`src/rtl/alu_issue_seq.sv`:
```
// Issue sequencer for the 4-bit-control ALU: decodes MIPS opcode/funct, registers
// the ALU operands, captures the ALU result one cycle later and returns it on a handshake.
module alu_issue_seq (
  input  logic        clk,
  input  logic        rst_n,
  input  logic        req_valid,
  output logic        req_ready,
  input  logic [5:0]  req_opcode,
  input  logic [5:0]  req_funct,
  input  logic [31:0] req_a,
  input  logic [31:0] req_b,
  output logic [31:0] alu_in1,
  output logic [31:0] alu_in2,
  output logic [3:0]  alu_ctrl,
  input  logic [31:0] alu_ou,
  input  logic        alu_zero,
  output logic        rsp_valid,
  input  logic        rsp_ready,
  output logic [31:0] rsp_result,
  output logic        rsp_taken,
  output logic        rsp_err
);

  typedef enum logic [1:0] {
    IDLE  = 2'b00,
    ISSUE = 2'b01,
    RESP  = 2'b10
  } state_t;

  typedef enum logic [1:0] {
    BR_NONE = 2'b00,
    BR_EQ   = 2'b01,
    BR_NE   = 2'b10
  } br_t;

  localparam logic [3:0] CTRL_AND = 4'b0000;
  localparam logic [3:0] CTRL_OR  = 4'b0001;
  localparam logic [3:0] CTRL_ADD = 4'b0010;
  localparam logic [3:0] CTRL_SUB = 4'b0110;
  localparam logic [3:0] CTRL_SLT = 4'b0111;
  localparam logic [3:0] CTRL_NOR = 4'b1100;

  // Packed decode result: {legal, branch kind[1:0], ctrl[3:0]}
  function automatic logic [6:0] decode_op(input logic [5:0] opcode, input logic [5:0] funct);
    logic [6:0] d;
    d = {1'b0, BR_NONE, CTRL_AND};
    if (opcode == 6'b000000) begin
      case (funct)
        6'b100000: d = {1'b1, BR_NONE, CTRL_ADD};
        6'b100010: d = {1'b1, BR_NONE, CTRL_SUB};
        6'b100100: d = {1'b1, BR_NONE, CTRL_AND};
        6'b100101: d = {1'b1, BR_NONE, CTRL_OR};
        6'b101010: d = {1'b1, BR_NONE, CTRL_SLT};
        6'b100111: d = {1'b1, BR_NONE, CTRL_NOR};
        default:   d = {1'b0, BR_NONE, CTRL_AND};
      endcase
    end else begin
      case (opcode)
        6'b100011: d = {1'b1, BR_NONE, CTRL_ADD};
        6'b101011: d = {1'b1, BR_NONE, CTRL_ADD};
        6'b001000: d = {1'b1, BR_NONE, CTRL_ADD};
        6'b000100: d = {1'b1, BR_EQ,   CTRL_SUB};
        6'b000101: d = {1'b1, BR_NE,   CTRL_SUB};
        6'b001100: d = {1'b1, BR_NONE, CTRL_AND};
        6'b001101: d = {1'b1, BR_NONE, CTRL_OR};
        6'b001010: d = {1'b1, BR_NONE, CTRL_SLT};
        default:   d = {1'b0, BR_NONE, CTRL_AND};
      endcase
    end
    return d;
  endfunction

  state_t      state_r;
  br_t         br_r;
  logic [31:0] alu_in1_r;
  logic [31:0] alu_in2_r;
  logic [3:0]  alu_ctrl_r;
  logic [31:0] rsp_result_r;
  logic        rsp_taken_r;
  logic        rsp_err_r;

  logic        dec_legal_s;
  br_t         dec_br_s;
  logic [3:0]  dec_ctrl_s;
  logic        accept_s;

  // Decode the presented request and qualify acceptance with the IDLE state
  always_comb begin
    logic [6:0] d;
    d           = decode_op(req_opcode, req_funct);
    dec_legal_s = d[6];
    dec_br_s    = br_t'(d[5:4]);
    dec_ctrl_s  = d[3:0];
    if (state_r == IDLE) begin
      accept_s = req_valid;
    end else begin
      accept_s = 1'b0;
    end
  end

  // Sequencer FSM with registered ALU drive and response fields
  always_ff @(posedge clk or negedge rst_n) begin
    if (!rst_n) begin
      state_r      <= IDLE;
      br_r         <= BR_NONE;
      alu_in1_r    <= 32'h0000_0000;
      alu_in2_r    <= 32'h0000_0000;
      alu_ctrl_r   <= 4'b0000;
      rsp_result_r <= 32'h0000_0000;
      rsp_taken_r  <= 1'b0;
      rsp_err_r    <= 1'b0;
    end else begin
      case (state_r)
        IDLE: begin
          if (accept_s) begin
            if (dec_legal_s) begin
              alu_in1_r  <= req_a;
              alu_in2_r  <= req_b;
              alu_ctrl_r <= dec_ctrl_s;
              br_r       <= dec_br_s;
              state_r    <= ISSUE;
            end else begin
              // Illegal ops skip the ALU entirely; its operands keep their last values
              rsp_result_r <= 32'h0000_0000;
              rsp_taken_r  <= 1'b0;
              rsp_err_r    <= 1'b1;
              state_r      <= RESP;
            end
          end
        end
        ISSUE: begin
          rsp_result_r <= alu_ou;
          rsp_err_r    <= 1'b0;
          case (br_r)
            BR_EQ:   rsp_taken_r <= alu_zero;
            BR_NE:   rsp_taken_r <= ~alu_zero;
            default: rsp_taken_r <= 1'b0;
          endcase
          state_r <= RESP;
        end
        RESP: begin
          if (rsp_ready) begin
            state_r <= IDLE;
          end
        end
        default: begin
          state_r <= IDLE;
        end
      endcase
    end
  end

  assign req_ready  = (state_r == IDLE);
  assign rsp_valid  = (state_r == RESP);
  assign alu_in1    = alu_in1_r;
  assign alu_in2    = alu_in2_r;
  assign alu_ctrl   = alu_ctrl_r;
  assign rsp_result = rsp_result_r;
  assign rsp_taken  = rsp_taken_r;
  assign rsp_err    = rsp_err_r;

endmodule

```
`config.mk`:
```
export PLATFORM = ihp-sg13g2
export DESIGN_NAME = alu_issue_seq
export DESIGN_NICKNAME = d
export VERILOG_FILES = /design/src/rtl/alu_issue_seq.sv
export SDC_FILE = /design/constraint.sdc
export NUM_CORES = 1
export LEC_CHECK = 0
export ABC_AREA = 1
export BUFFER_PORTS_ARGS = -buffer_cell sg13g2_buf_4
export CAP_MARGIN = 20
export CORE_MARGIN = 25
export CORE_UTILIZATION = 40
export DETAILED_ROUTE_END_ITERATION = 7
export GPL_TIMING_DRIVEN = 0
export PLACE_DENSITY = 0.69
export SLEW_MARGIN = 0
export SYNTH_ARGS = -nofsm -noshare
export SYNTH_HDL_FRONTEND = slang
export SYNTH_SLANG_ARGS = --single-unit
```
`constraint.sdc`:
```
create_clock -name clk -period 1.4 [get_ports clk]
set_input_delay 0.21 -clock clk [delete_from_list [all_inputs] [get_ports clk]]
set_output_delay 0.21 -clock clk [all_outputs]
set_load 0.1 [all_outputs]
```
==> impl_metrics.xml, run 1 <==
<?xml version="1.0" encoding="UTF-8"?>
<metrics>
  <group name="outcome">
    <metric name="outcome" unit="">finished, violations left</metric>
    <metric name="violations_in_the_final_reports" unit="">fanout limit</metric>
  </group>
  <group name="routing">
    <metric name="drt_first_iter_violations" unit="">174</metric>
    <metric name="drc_errors" unit="">0</metric>
    <metric name="final_antenna_net_count" unit="">0</metric>
    <metric name="metal3_wirelength" unit="um">11900</metric>
    <metric name="vias_per_cell" unit="">5.59</metric>
    <metric name="detail_route.wirelength.metal2" unit="um">12800</metric>
    <metric name="route.detailed.wl_per_inst" unit="um">30.5</metric>
    <metric name="routed_wl" unit="um">25200</metric>
    <metric name="route.vias.total" unit="">4619</metric>
    <metric name="metal4_length" unit="um">517</metric>
    <metric name="detail_route.first_pass.iterations" unit="">4</metric>
  </group>
  <group name="clock_network">
    <metric name="cts_tree" unit="">built</metric>
    <metric name="clock_sinks" unit="">106</metric>
    <metric name="ctsLongestPathBuffers" unit="">2</metric>
    <metric name="post_cts_hold_buffer_count" unit="">0</metric>
    <metric name="worst_skew_pair.late_latency" unit="ps">300</metric>
    <metric name="clk_pin_slew_worst_paths" unit="ps">30</metric>
    <metric name="tritoncts_buffers" unit="">17</metric>
    <metric name="cts.htree.levels" unit="">4</metric>
    <metric name="cts_root_buffer" unit="">sg13g2_buf_8</metric>
  </group>
  <group name="synth">
    <metric name="synth-warning-count" unit="">1</metric>
    <metric name="synth.lib_cells_used.distinct" unit="">20</metric>
    <metric name="syn-instance-count" unit="">526</metric>
    <metric name="synth.cells.most_frequent" unit="">sg13g2_nand2_1 (252), sg13g2_dfrbpq_1 (106), sg13g2_nand4_1 (71)</metric>
    <metric name="synthFlopType" unit="">sg13g2_dfrbpq_1</metric>
    <metric name="synth_area_per_cell" unit="sq um">16.5</metric>
    <metric name="post_synthesis_net_count" unit="">639</metric>
    <metric name="synth_top_cells_by_area" unit="">sg13g2_dfrbpq_1 (60%), sg13g2_nand2_1 (21%), sg13g2_nand4_1 (8.9%)</metric>
    <metric name="post_synth_instance_area" unit="sq um">8690</metric>
    <metric name="postSynthRegisterBits" unit="">106</metric>
    <metric name="synthDominantAreaCellType" unit="">sg13g2_dfrbpq_1</metric>
    <metric name="synthDominantCellAreaShare" unit="%">59.8</metric>
    <metric name="synthMostInstantiatedCell" unit="">sg13g2_nand2_1</metric>
    <metric name="yosysSeqAreaShare" unit="%">59.8</metric>
  </group>
  <group name="global_routing">
    <metric name="first_global_vias" unit="">4900</metric>
    <metric name="grt_util_all_layers" unit="%">8.61</metric>
    <metric name="grt_start_max_net_pins" unit="">17</metric>
    <metric name="wire_length_of_the_first_global_routing_pass" unit="um">37000</metric>
    <metric name="grt_antenna_before_repair" unit="">0</metric>
    <metric name="grt.overflow.total" unit="">0</metric>
  </group>
  <group name="die">
    <metric name="n_tap_cell" unit="">0</metric>
    <metric name="initial_utilization" unit="%">41.2</metric>
    <metric name="dieArea" unit="sq um">39000</metric>
    <metric name="fp-row-count" unit="">38</metric>
    <metric name="die-height" unit="um">197</metric>
    <metric name="num_io_pins" unit="">217</metric>
    <metric name="coreArea" unit="sq um">21100</metric>
    <metric name="die_width" unit="um">197</metric>
  </group>
  <group name="setup_path">
    <metric name="worstSetupStartpointType" unit="">input port</metric>
    <metric name="timing.rr.start" unit="">state_r[1]$_DFFE_PN0P_</metric>
    <metric name="timing.critical_path.fanout_max" unit="">8</metric>
    <metric name="critical_path.startpoint" unit="">req_opcode[4]</metric>
    <metric name="crit_path_frequent_cell" unit="">sg13g2_buf_4</metric>
    <metric name="critical_path.max_stage_delay" unit="ps">160</metric>
    <metric name="timing.critical_path.max_delay_family" unit="">simple AND/OR/NAND/NOR gates</metric>
    <metric name="critical_path.n_buffers_inverters" unit="">6</metric>
    <metric name="timing.critical_path.required" unit="ps">1570</metric>
    <metric name="path_class" unit="">input port to flip-flop</metric>
    <metric name="critPathCaptureType" unit="">flip-flop</metric>
    <metric name="critPathSlowestCell" unit="">sg13g2_nand3_1</metric>
    <metric name="critPathArrivalTime" unit="ps">1500</metric>
    <metric name="worstPathCellList" unit="">buf_4 &gt; nor2_2 &gt; nand3_1 &gt; nor3_2 &gt; nand2_2 &gt; nor2b_1 &gt; nand2_1 &gt; buf_8 &gt; buf_4 &gt; buf_4 &gt; buf_2 &gt; buf_8 &gt; nand4_1 &gt; nand2_1</metric>
  </group>
  <group name="timing">
    <metric name="maxSlewHeadroom" unit="%">88.0</metric>
    <metric name="timing.fmax" unit="MHz">752</metric>
    <metric name="skew" unit="ps">5.08</metric>
    <metric name="drv_fanout" unit="">1</metric>
    <metric name="maxSlewViolCount" unit="">0</metric>
    <metric name="report.final.setup_viol" unit="">0</metric>
    <metric name="number_of_hold_violations_in_the_final_report" unit="">0</metric>
    <metric name="setup-tns-final" unit="ps">0</metric>
    <metric name="transition_at_the_pin_with_the_smallest_max_transition_slack" unit="ps">301</metric>
    <metric name="final_period_minus_worst_setup_slack" unit="ps">1330</metric>
    <metric name="layout_worst_path_cycle_share" unit="%">95.0</metric>
  </group>
  <group name="placed_design">
    <metric name="dp_hpwl" unit="um">20900</metric>
    <metric name="gpl.final_weighted_congestion" unit="">0.604</metric>
    <metric name="buffer_ports.inserted" unit="">215</metric>
  </group>
  <group name="layout">
    <metric name="antennaDiodeCount" unit="">0</metric>
    <metric name="fill_cells" unit="">1090</metric>
    <metric name="drive_gt1_share" unit="%">32.5</metric>
    <metric name="flow.area_growth_from_synthesis" unit="%">51.1</metric>
    <metric name="fin_nets" unit="">936</metric>
  </group>
  <group name="pwr">
    <metric name="overall_power_of_the_completed_layout" unit="mW">13.2</metric>
    <metric name="power.leakage" unit="nW">608</metric>
    <metric name="vdd_drop_max" unit="uV">14000</metric>
    <metric name="power.density_cell_area" unit="nW/um^2">1000</metric>
  </group>
  <group name="run">
    <metric name="drv.max_cap_violation_count" unit="">0</metric>
  </group>
  <group name="hold_path">
    <metric name="hold_class" unit="">input port to flip-flop</metric>
    <metric name="launch_instance_of_the_worst_min_delay_path" unit="">alu_ou[2]</metric>
  </group>
</metrics>
==> registers in the layout, indices dropped and copies added, names as in the netlist <==
| signal | cells |
|---|---|
| alu_ctrl | 4 |
| alu_in1 | 32 |
| alu_in2 | 32 |
| br_r | 2 |
| rsp_err | 1 |
| rsp_result | 32 |
| rsp_taken | 1 |
| state_r | 2 |
==> metal layers <==
layer | share of wire [%] | global-route usage (%)
Metal4 | 2.0 | 0.159
Metal3 | 47 | 14.6
Metal2 | 51 | 20.3
Metal5 | 0 | 0
==> cells by family after synthesis <==
family,after synthesis,share of synthesized area [%]
and+or+nand+nor,358,33.7
DFF,106,59.8
buffers and inverters,56,5.91
AOI/OAI and AO/OA,6,0.626
==> worst paths after layout <==
kind | slack, ps | depth (start not counted) | to
worst max-delay path | 70 | 14 | alu_in2[18]$_DFFE_PN0P_
worst min-delay path | 80 | 3 | rsp_result[2]$_DFFE_PN0P_
worst max register to register | 180 | 7 | alu_in2[4]$_DFFE_PN0P_
worst min register to register | 290 | 2 | rsp_result[4]$_DFFE_PN0P_
max in group asynchronous | 150 | 6 | alu_in2[15]$_DFFE_PN0P_
min in group asynchronous | 260 | 2 | br_r[1]$_DFFE_PN0P_
==> power by group <==
part	internal (mW)	total (mW)	switching, mW
clock	1.72	2.61	0.886
combinational	1.32	5.03	3.71
sequential	5.24	5.54	0.299
==> cell type report <==
| cell class | instances | area (sq um) | area share, % |
|---|---|---|---|
| plain buffers | 38 | 415 | 3.16 |
| clock buffers | 17 | 749 | 5.71 |
| clock inverters | 6 | 32.7 | 0.249 |
| inverters | 18 | 98.0 | 0.746 |
| multi-input cells | 364 | 2990 | 22.8 |
| flip-flops and latches | 106 | 5190 | 39.5 |
| repair buffers | 278 | 3650 | 27.8 |
==> stage by stage <==
step                      util, %  hold WS, ps  cells  setup WS (ps)  instance area (sq um)
after detailed placement     57.8          282    795           -468                  12200
after global routing         62.2         61.2    827          -27.1                  13100
after CTS                    61.7         56.0    820           6.11                  13000
after global placement       56.0          277    741           -119                  11800
after floorplan                 -          276    526            116                   8690
final                        62.2         79.3    827           70.3                  13100
==> placed cells by master, fill, tap and decap left out, drive strengths merged <==
cell | netlist | layout
nor4 | 2 | 2
nand2 | 254 | 254
nand2b | 3 | 3
nand4 | 71 | 71
dfrbpq | 106 | 106
nand3 | 10 | 10
o21ai | 2 | 2
buf | 38 | 333
nor2 | 9 | 9
nand3b | 2 | 2
nor3 | 3 | 3
inv | 18 | 24
a21oi | 4 | 4
nor2b | 4 | 4
==> timing repair <==
item,in CTS,in global routing
gates resized for setup,5,17
setup buffers,2,7
pin swaps,3,3
endpoints found under the setup margin,37,82
==> tightest hold or removal path: stages <==
cell and delay [ps]:
sg13g2_buf_4 60, sg13g2_nand2_1 30, sg13g2_nand2_1 40
(Power assumes the default switching activity.)
==> run 2, diff against run 1 <==
--- a/config.mk
+++ b/config.mk
@@ -10,9 +10,10 @@
 export CAP_MARGIN = 20
 export CORE_MARGIN = 25
 export CORE_UTILIZATION = 40
+export CTS_CLUSTER_DIAMETER = 50
 export DETAILED_ROUTE_END_ITERATION = 7
 export GPL_TIMING_DRIVEN = 0
-export PLACE_DENSITY = 0.69
+export PLACE_DENSITY = 0.68
 export SLEW_MARGIN = 0
 export SYNTH_ARGS = -nofsm -noshare
 export SYNTH_HDL_FRONTEND = slang
==> impl_metrics.xml, run 2 (synthesized netlist as in run 1, its figures left out) <==
<?xml version="1.0" encoding="UTF-8"?>
<metrics>
  <group name="layout">
    <metric name="fill_cells" unit="">1097</metric>
    <metric name="finish.instance_area" unit="sq um">13100</metric>
    <metric name="final_core_density" unit="%">62.2</metric>
    <metric name="commonest_cells_after_routing_fill_and_taps_aside" unit="">sg13g2_nand2_1 (252), sg13g2_buf_4 (227), sg13g2_dfrbpq_1 (106)</metric>
    <metric name="fin_nets" unit="">932</metric>
    <metric name="final_common_cell" unit="">sg13g2_nand2_1</metric>
    <metric name="flow.area_growth_from_synthesis" unit="%">51.1</metric>
    <metric name="count_of_placed_standard_cells_in_the_final_layout_fillers_left_out" unit="">823</metric>
    <metric name="drive_gt1_share" unit="%">32.8</metric>
    <metric name="antennaDiodeCount" unit="">0</metric>
  </group>
  <group name="timing">
    <metric name="maxSlewHeadroom" unit="%">87.8</metric>
    <metric name="number_of_hold_violations_in_the_final_report" unit="">0</metric>
    <metric name="maxSlewViolCount" unit="">0</metric>
    <metric name="final_period_minus_worst_setup_slack" unit="ps">1330</metric>
    <metric name="layout_setup_ws" unit="ps">67.0</metric>
    <metric name="skew" unit="ps">7.64</metric>
    <metric name="timing.fmax" unit="MHz">750</metric>
    <metric name="drv_fanout" unit="">1</metric>
    <metric name="report.final.setup_viol" unit="">0</metric>
    <metric name="fin_hold_ws" unit="ps">80.5</metric>
    <metric name="setup-tns-final" unit="ps">0</metric>
    <metric name="grt_setup_unrepaired" unit="">true</metric>
    <metric name="transition_at_the_pin_with_the_smallest_max_transition_slack" unit="ps">306</metric>
    <metric name="layout_worst_path_cycle_share" unit="%">95.2</metric>
  </group>
  <group name="placed_design">
    <metric name="preCtsSetupSlack" unit="ps">-445</metric>
    <metric name="dp_hpwl" unit="um">20600</metric>
    <metric name="buffer_ports.inserted" unit="">215</metric>
    <metric name="placedCellCount" unit="">794</metric>
    <metric name="gpl.final_weighted_congestion" unit="">0.597</metric>
    <metric name="dpl-instance-area" unit="sq um">12200</metric>
  </group>
  <group name="global_routing">
    <metric name="grt_antenna_before_repair" unit="">0</metric>
    <metric name="wire_length_of_the_first_global_routing_pass" unit="um">36200</metric>
    <metric name="grt_util_all_layers" unit="%">8.44</metric>
    <metric name="first_global_vias" unit="">4822</metric>
    <metric name="grt.overflow.total" unit="">0</metric>
    <metric name="grt_start_max_net_pins" unit="">17</metric>
  </group>
  <group name="die">
    <metric name="die_width" unit="um">197</metric>
    <metric name="dieArea" unit="sq um">39000</metric>
    <metric name="fp-row-count" unit="">38</metric>
    <metric name="die-height" unit="um">197</metric>
    <metric name="num_io_pins" unit="">217</metric>
    <metric name="coreArea" unit="sq um">21100</metric>
    <metric name="n_tap_cell" unit="">0</metric>
    <metric name="initial_utilization" unit="%">41.2</metric>
  </group>
  <group name="clock_network">
    <metric name="cts.htree.levels" unit="">4</metric>
    <metric name="cts_tree" unit="">built</metric>
    <metric name="worst_skew_pair.late_latency" unit="ps">300</metric>
    <metric name="tritoncts_buffers" unit="">17</metric>
    <metric name="clk_pin_slew_worst_paths" unit="ps">30</metric>
    <metric name="clock_sinks" unit="">106</metric>
    <metric name="ctsLongestPathBuffers" unit="">2</metric>
    <metric name="cts_root_buffer" unit="">sg13g2_buf_8</metric>
  </group>
  <group name="setup_path">
    <metric name="critPathArrivalTime" unit="ps">1500</metric>
    <metric name="critical_path.n_buffers_inverters" unit="">5</metric>
    <metric name="timing.reg2reg.setup_slack" unit="ps">160</metric>
    <metric name="crit_path_end" unit="">alu_in1[15]$_DFFE_PN0P_</metric>
    <metric name="crit_path_frequent_cell" unit="">sg13g2_nand2_1</metric>
    <metric name="worstRegToRegCells" unit="">7</metric>
    <metric name="timing.critical_path.required" unit="ps">1570</metric>
    <metric name="worstPathCellList" unit="">buf_4 &gt; nor2_2 &gt; nand3_1 &gt; nor3_2 &gt; nand2_1 &gt; nand2_1 &gt; nor2_1 &gt; nand2_1 &gt; buf_8 &gt; nand3_1 &gt; buf_4 &gt; buf_4 &gt; buf_2 &gt; nand2_1 &gt; nand2_1</metric>
    <metric name="critPathCaptureType" unit="">flip-flop</metric>
    <metric name="r2r_end" unit="">alu_in1[15]$_DFFE_PN0P_</metric>
    <metric name="worstSetupPathDepth" unit="">15</metric>
    <metric name="path_class" unit="">input port to flip-flop</metric>
    <metric name="timing.rr.start" unit="">state_r[1]$_DFFE_PN0P_</metric>
    <metric name="timing.critical_path.max_delay_family" unit="">simple AND/OR/NAND/NOR gates</metric>
    <metric name="critical_path.max_stage_delay" unit="ps">170</metric>
    <metric name="timing.critical_path.fanout_max" unit="">8</metric>
    <metric name="worstSetupStartpointType" unit="">input port</metric>
    <metric name="critPathSlowestCell" unit="">sg13g2_nand3_1</metric>
    <metric name="critical_path.startpoint" unit="">req_opcode[4]</metric>
  </group>
  <group name="routing">
    <metric name="detail_route.first_pass.iterations" unit="">4</metric>
    <metric name="metal4_length" unit="um">353</metric>
    <metric name="route.top_layer_used" unit="">Metal5</metric>
    <metric name="route.detailed.wl_per_inst" unit="um">30.1</metric>
    <metric name="final_antenna_net_count" unit="">0</metric>
    <metric name="detail_route.wirelength.metal2" unit="um">12800</metric>
    <metric name="route.vias.total" unit="">4540</metric>
    <metric name="metal3_wirelength" unit="um">11600</metric>
    <metric name="drt_first_iter_violations" unit="">207</metric>
    <metric name="routed_wl" unit="um">24800</metric>
    <metric name="vias_per_cell" unit="">5.52</metric>
    <metric name="drc_errors" unit="">0</metric>
  </group>
  <group name="pwr">
    <metric name="power.density_cell_area" unit="nW/um^2">1000</metric>
    <metric name="vdd_drop_max" unit="uV">19100</metric>
    <metric name="overall_power_of_the_completed_layout" unit="mW">13.1</metric>
    <metric name="power.leakage" unit="nW">607</metric>
  </group>
  <group name="outcome">
    <metric name="violations_in_the_final_reports" unit="">fanout limit</metric>
    <metric name="outcome" unit="">finished, violations left</metric>
  </group>
  <group name="run">
    <metric name="drv.max_cap_violation_count" unit="">0</metric>
  </group>
  <group name="hold_path">
    <metric name="hold_class" unit="">input port to flip-flop</metric>
    <metric name="worst_hold_path.num_cells" unit="">3</metric>
  </group>
</metrics>
## run 2: cell types whose count changed in the layout (fill, tap and decap cells not counted), sizes merged
cell  delta
buf      -4
## run 2: worst reg2reg max path, stage delays in order, from the launching register on
cell	delay, ps
sg13g2_dfrbpq_1	200
sg13g2_nor2_1	60
sg13g2_buf_1	120
sg13g2_buf_4	150
sg13g2_buf_1	110
sg13g2_buf_1	190
sg13g2_nand4_1	190
sg13g2_nand2_1	80
## run 2: cell type report
type                    count  area, sq um  share of cell area (%)
flip-flops and latches    106         5190                    39.6
repair buffers            274         3630                    27.7
inverters                  18         98.0                   0.746
clock inverters             6         32.7                   0.249
multi-input cells         364         2990                    22.8
clock buffers              17          749                    5.71
plain buffers              38          432                    3.29
## run 2: power breakdown
group | internal (mW) | switching (mW)
clock network | 1.72 | 0.875
logic | 1.32 | 3.70
registers | 5.24 | 0.292
total | 8.28 | 4.86
## run 2: worst min path at each step
stage                                       start                         end  slack [ps]
after CTS                              alu_ou[23]  rsp_result[23]$_DFFE_PN0P_          50
after floorplan               br_r[0]$_DFFE_PN0P_         br_r[0]$_DFFE_PN0P_         280
final                                   alu_ou[6]   rsp_result[6]$_DFFE_PN0P_          80
after global placement    alu_in2[17]$_DFFE_PN0P_     alu_in2[17]$_DFFE_PN0P_         280
after detailed placement   alu_in1[3]$_DFFE_PN0P_      alu_in1[3]$_DFFE_PN0P_         280
after global routing                   alu_ou[23]  rsp_result[23]$_DFFE_PN0P_          50
## run 2: timing repair
action	4_1_cts	5_1_grt
hold buffers	0	0
pin swaps	2	5
gates resized for setup	5	21
endpoints found under the hold margin	0	0
endpoints found under the setup margin	12	84
setup buffers	2	4
## run 2: metal layers
layer / GRT usage [%] / vias up
Metal1: - / 2401
Metal2: 20.1 / 2081
Metal3: 14.2 / 56
Metal4: 0 / 2
Metal5: 0 / -
==> run 3, diff against run 2 <==
--- a/config.mk
+++ b/config.mk
@@ -13,7 +13,7 @@
 export CTS_CLUSTER_DIAMETER = 50
 export DETAILED_ROUTE_END_ITERATION = 7
 export GPL_TIMING_DRIVEN = 0
-export PLACE_DENSITY = 0.68
+export PLACE_DENSITY = 0.67
 export SLEW_MARGIN = 0
 export SYNTH_ARGS = -nofsm -noshare
 export SYNTH_HDL_FRONTEND = slang
==> impl_metrics.xml, run 3 (synthesized netlist as in run 1, its figures left out) <==
<?xml version="1.0" encoding="UTF-8"?>
<metrics>
  <group name="setup_path">
    <metric name="critPathArrivalTime" unit="ps">1510</metric>
    <metric name="timing.rr.start" unit="">state_r[1]$_DFFE_PN0P_</metric>
    <metric name="timing.critical_path.max_delay_family" unit="">simple AND/OR/NAND/NOR gates</metric>
    <metric name="worstRegToRegCells" unit="">7</metric>
    <metric name="r2r_end" unit="">alu_in2[6]$_DFFE_PN0P_</metric>
    <metric name="critical_path.n_buffers_inverters" unit="">6</metric>
    <metric name="path_class" unit="">input port to flip-flop</metric>
    <metric name="timing.critical_path.required" unit="ps">1570</metric>
    <metric name="critPathCaptureType" unit="">flip-flop</metric>
    <metric name="worstSetupStartpointType" unit="">input port</metric>
    <metric name="worstPathCellList" unit="">buf_4 &gt; nor2_2 &gt; nand3_1 &gt; nor3_2 &gt; nand2_1 &gt; nand2_1 &gt; nor2_1 &gt; nand2_1 &gt; buf_8 &gt; buf_4 &gt; buf_4 &gt; buf_8 &gt; buf_8 &gt; nand4_1 &gt; nand2_1</metric>
    <metric name="critical_path.max_stage_delay" unit="ps">170</metric>
    <metric name="crit_path_frequent_cell" unit="">sg13g2_nand2_1</metric>
    <metric name="critPathSlowestCell" unit="">sg13g2_nor3_2</metric>
    <metric name="timing.critical_path.fanout_max" unit="">8</metric>
    <metric name="timing.reg2reg.setup_slack" unit="ps">270</metric>
  </group>
  <group name="die">
    <metric name="fp-row-count" unit="">38</metric>
    <metric name="num_io_pins" unit="">217</metric>
    <metric name="dieArea" unit="sq um">39000</metric>
    <metric name="initial_utilization" unit="%">41.2</metric>
    <metric name="coreArea" unit="sq um">21100</metric>
    <metric name="n_tap_cell" unit="">0</metric>
    <metric name="die_width" unit="um">197</metric>
    <metric name="die-height" unit="um">197</metric>
  </group>
  <group name="layout">
    <metric name="fill_cells" unit="">1086</metric>
    <metric name="final_common_cell" unit="">sg13g2_nand2_1</metric>
    <metric name="ff_latch_area" unit="sq um">5190</metric>
    <metric name="finish.instance_area" unit="sq um">13200</metric>
    <metric name="drive_gt1_share" unit="%">32.7</metric>
    <metric name="multiInputGateArea" unit="sq um">2990</metric>
    <metric name="commonest_cells_after_routing_fill_and_taps_aside" unit="">sg13g2_nand2_1 (252), sg13g2_buf_4 (228), sg13g2_dfrbpq_1 (106)</metric>
    <metric name="antennaDiodeCount" unit="">0</metric>
    <metric name="count_of_placed_standard_cells_in_the_final_layout_fillers_left_out" unit="">828</metric>
    <metric name="flow.area_growth_from_synthesis" unit="%">51.6</metric>
    <metric name="fin_nets" unit="">937</metric>
  </group>
  <group name="global_routing">
    <metric name="wire_length_of_the_first_global_routing_pass" unit="um">36200</metric>
    <metric name="first_global_vias" unit="">4889</metric>
    <metric name="grt_antenna_before_repair" unit="">0</metric>
    <metric name="grt_util_all_layers" unit="%">8.39</metric>
    <metric name="grt.overflow.total" unit="">0</metric>
    <metric name="grt_start_max_net_pins" unit="">17</metric>
  </group>
  <group name="routing">
    <metric name="detail_route.wirelength.metal2" unit="um">13000</metric>
    <metric name="metal4_length" unit="um">269</metric>
    <metric name="drc_errors" unit="">0</metric>
    <metric name="routed_wl" unit="um">24900</metric>
    <metric name="vias_per_cell" unit="">5.54</metric>
    <metric name="metal3_wirelength" unit="um">11600</metric>
    <metric name="route.detailed.wl_per_inst" unit="um">30.1</metric>
    <metric name="final_antenna_net_count" unit="">0</metric>
    <metric name="detail_route.first_pass.iterations" unit="">4</metric>
    <metric name="drt_first_iter_violations" unit="">177</metric>
    <metric name="route.vias.total" unit="">4588</metric>
  </group>
  <group name="hold_path">
    <metric name="hold_class" unit="">input port to flip-flop</metric>
    <metric name="worst_hold_path.endpoint" unit="">rsp_result[0]$_DFFE_PN0P_</metric>
    <metric name="launch_instance_of_the_worst_min_delay_path" unit="">alu_ou[0]</metric>
    <metric name="worst_hold_path.num_cells" unit="">3</metric>
  </group>
  <group name="placed_design">
    <metric name="placedCellCount" unit="">796</metric>
    <metric name="dpl-instance-area" unit="sq um">12200</metric>
    <metric name="dp_hpwl" unit="um">20700</metric>
    <metric name="preCtsSetupSlack" unit="ps">-436</metric>
    <metric name="gpl.final_weighted_congestion" unit="">0.592</metric>
    <metric name="buffer_ports.inserted" unit="">215</metric>
  </group>
  <group name="outcome">
    <metric name="outcome" unit="">finished, violations left</metric>
    <metric name="violations_in_the_final_reports" unit="">fanout limit</metric>
  </group>
  <group name="clock_network">
    <metric name="worst_skew_pair.late_latency" unit="ps">290</metric>
    <metric name="clk_pin_slew_worst_paths" unit="ps">30</metric>
    <metric name="clock_sinks" unit="">106</metric>
    <metric name="cts_root_buffer" unit="">sg13g2_buf_8</metric>
    <metric name="tritoncts_buffers" unit="">17</metric>
    <metric name="ctsLongestPathBuffers" unit="">2</metric>
    <metric name="cts.htree.levels" unit="">4</metric>
    <metric name="cts_tree" unit="">built</metric>
  </group>
  <group name="timing">
    <metric name="grt_setup_unrepaired" unit="">true</metric>
    <metric name="layout_setup_ws" unit="ps">67.7</metric>
    <metric name="layout_worst_path_cycle_share" unit="%">95.2</metric>
    <metric name="maxSlewHeadroom" unit="%">87.9</metric>
    <metric name="fin_hold_ws" unit="ps">81.0</metric>
    <metric name="timing.fmax" unit="MHz">751</metric>
    <metric name="transition_at_the_pin_with_the_smallest_max_transition_slack" unit="ps">304</metric>
    <metric name="drv_fanout" unit="">1</metric>
    <metric name="number_of_hold_violations_in_the_final_report" unit="">0</metric>
    <metric name="maxSlewViolCount" unit="">0</metric>
    <metric name="skew" unit="ps">2.15</metric>
    <metric name="setup-tns-final" unit="ps">0</metric>
    <metric name="final_period_minus_worst_setup_slack" unit="ps">1330</metric>
    <metric name="report.final.setup_viol" unit="">0</metric>
  </group>
  <group name="pwr">
    <metric name="power.density_cell_area" unit="nW/um^2">999</metric>
    <metric name="vdd_drop_max" unit="uV">9320</metric>
    <metric name="power.leakage" unit="nW">609</metric>
  </group>
  <group name="run">
    <metric name="drv.max_cap_violation_count" unit="">0</metric>
  </group>
</metrics>
-- run 3: layout make-up --
cell class                      count  share of cell area [%]
Clock inverter                      6                   0.248
Inverter                           18                   0.744
Buffer                             38                    3.28
Sequential cell                   106                    39.4
Timing Repair Buffer              279                    27.9
Multi-Input combinational cell    364                    22.7
Clock buffer                       17                    5.69
-- run 3: how the worst max path moves through the flow --
stage / slack [ps] / startpoint / endpoint / cells past startpoint
3_3_place_gp: -130 / req_opcode[4] / alu_in2[13]$_DFFE_PN0P_ / 11
4_1_cts: 0.3 / req_opcode[4] / rsp_result[10]$_DFFE_PN0P_ / 14
5_1_grt: -30 / req_opcode[4] / alu_in1[29]$_DFFE_PN0P_ / 15
3_5_place_dp: -440 / req_opcode[0] / alu_in2[13]$_DFFE_PN0P_ / 14
2_1_floorplan: 120 / req_opcode[0] / alu_in2[17]$_DFFE_PN0P_ / 11
6_report: 70 / req_opcode[4] / alu_in2[19]$_DFFE_PN0P_ / 15
-- run 3: through the flow --
step	total power, mW	utilization [%]
2_1_floorplan	8.92	-
3_3_place_gp	10.5	56.0
3_5_place_dp	10.6	57.9
4_1_cts	13.2	61.9
5_1_grt	13.6	62.4
6_report	13.2	62.4
-- run 3: repair_timing --
action / in CTS / in global routing
hold endpoints to repair: 0 / 0
endpoints found under the setup margin: 20 / 84
hold buffers: 0 / 0
pin swaps: 2 / 5
setup buffers: 2 / 7
gates resized for setup: 11 / 17
-- run 3: where the power goes --
part | internal, mW | total [mW] | switching (mW)
clock | 1.72 | 2.59 | 0.866
combinational | 1.34 | 5.03 | 3.70
sequential | 5.24 | 5.54 | 0.299
-- run 3: per-layer routing --
metal	vias to the layer above	global-route usage, %	share of wire [%]
Metal5	-	0	0
Metal4	0	0.0906	1.1
Metal1	2421	-	-
Metal2	2121	19.9	52
Metal3	46	14.1	47
-- run 3: worst register-to-register path: stages (launching register included) --
cell and delay, ps:
sg13g2_dfrbpq_1 200, sg13g2_nor2_1 60, sg13g2_buf_2 90, sg13g2_buf_8 80, sg13g2_buf_1 110, sg13g2_buf_1 200
sg13g2_nand4_1 180, sg13g2_nand2_1 70
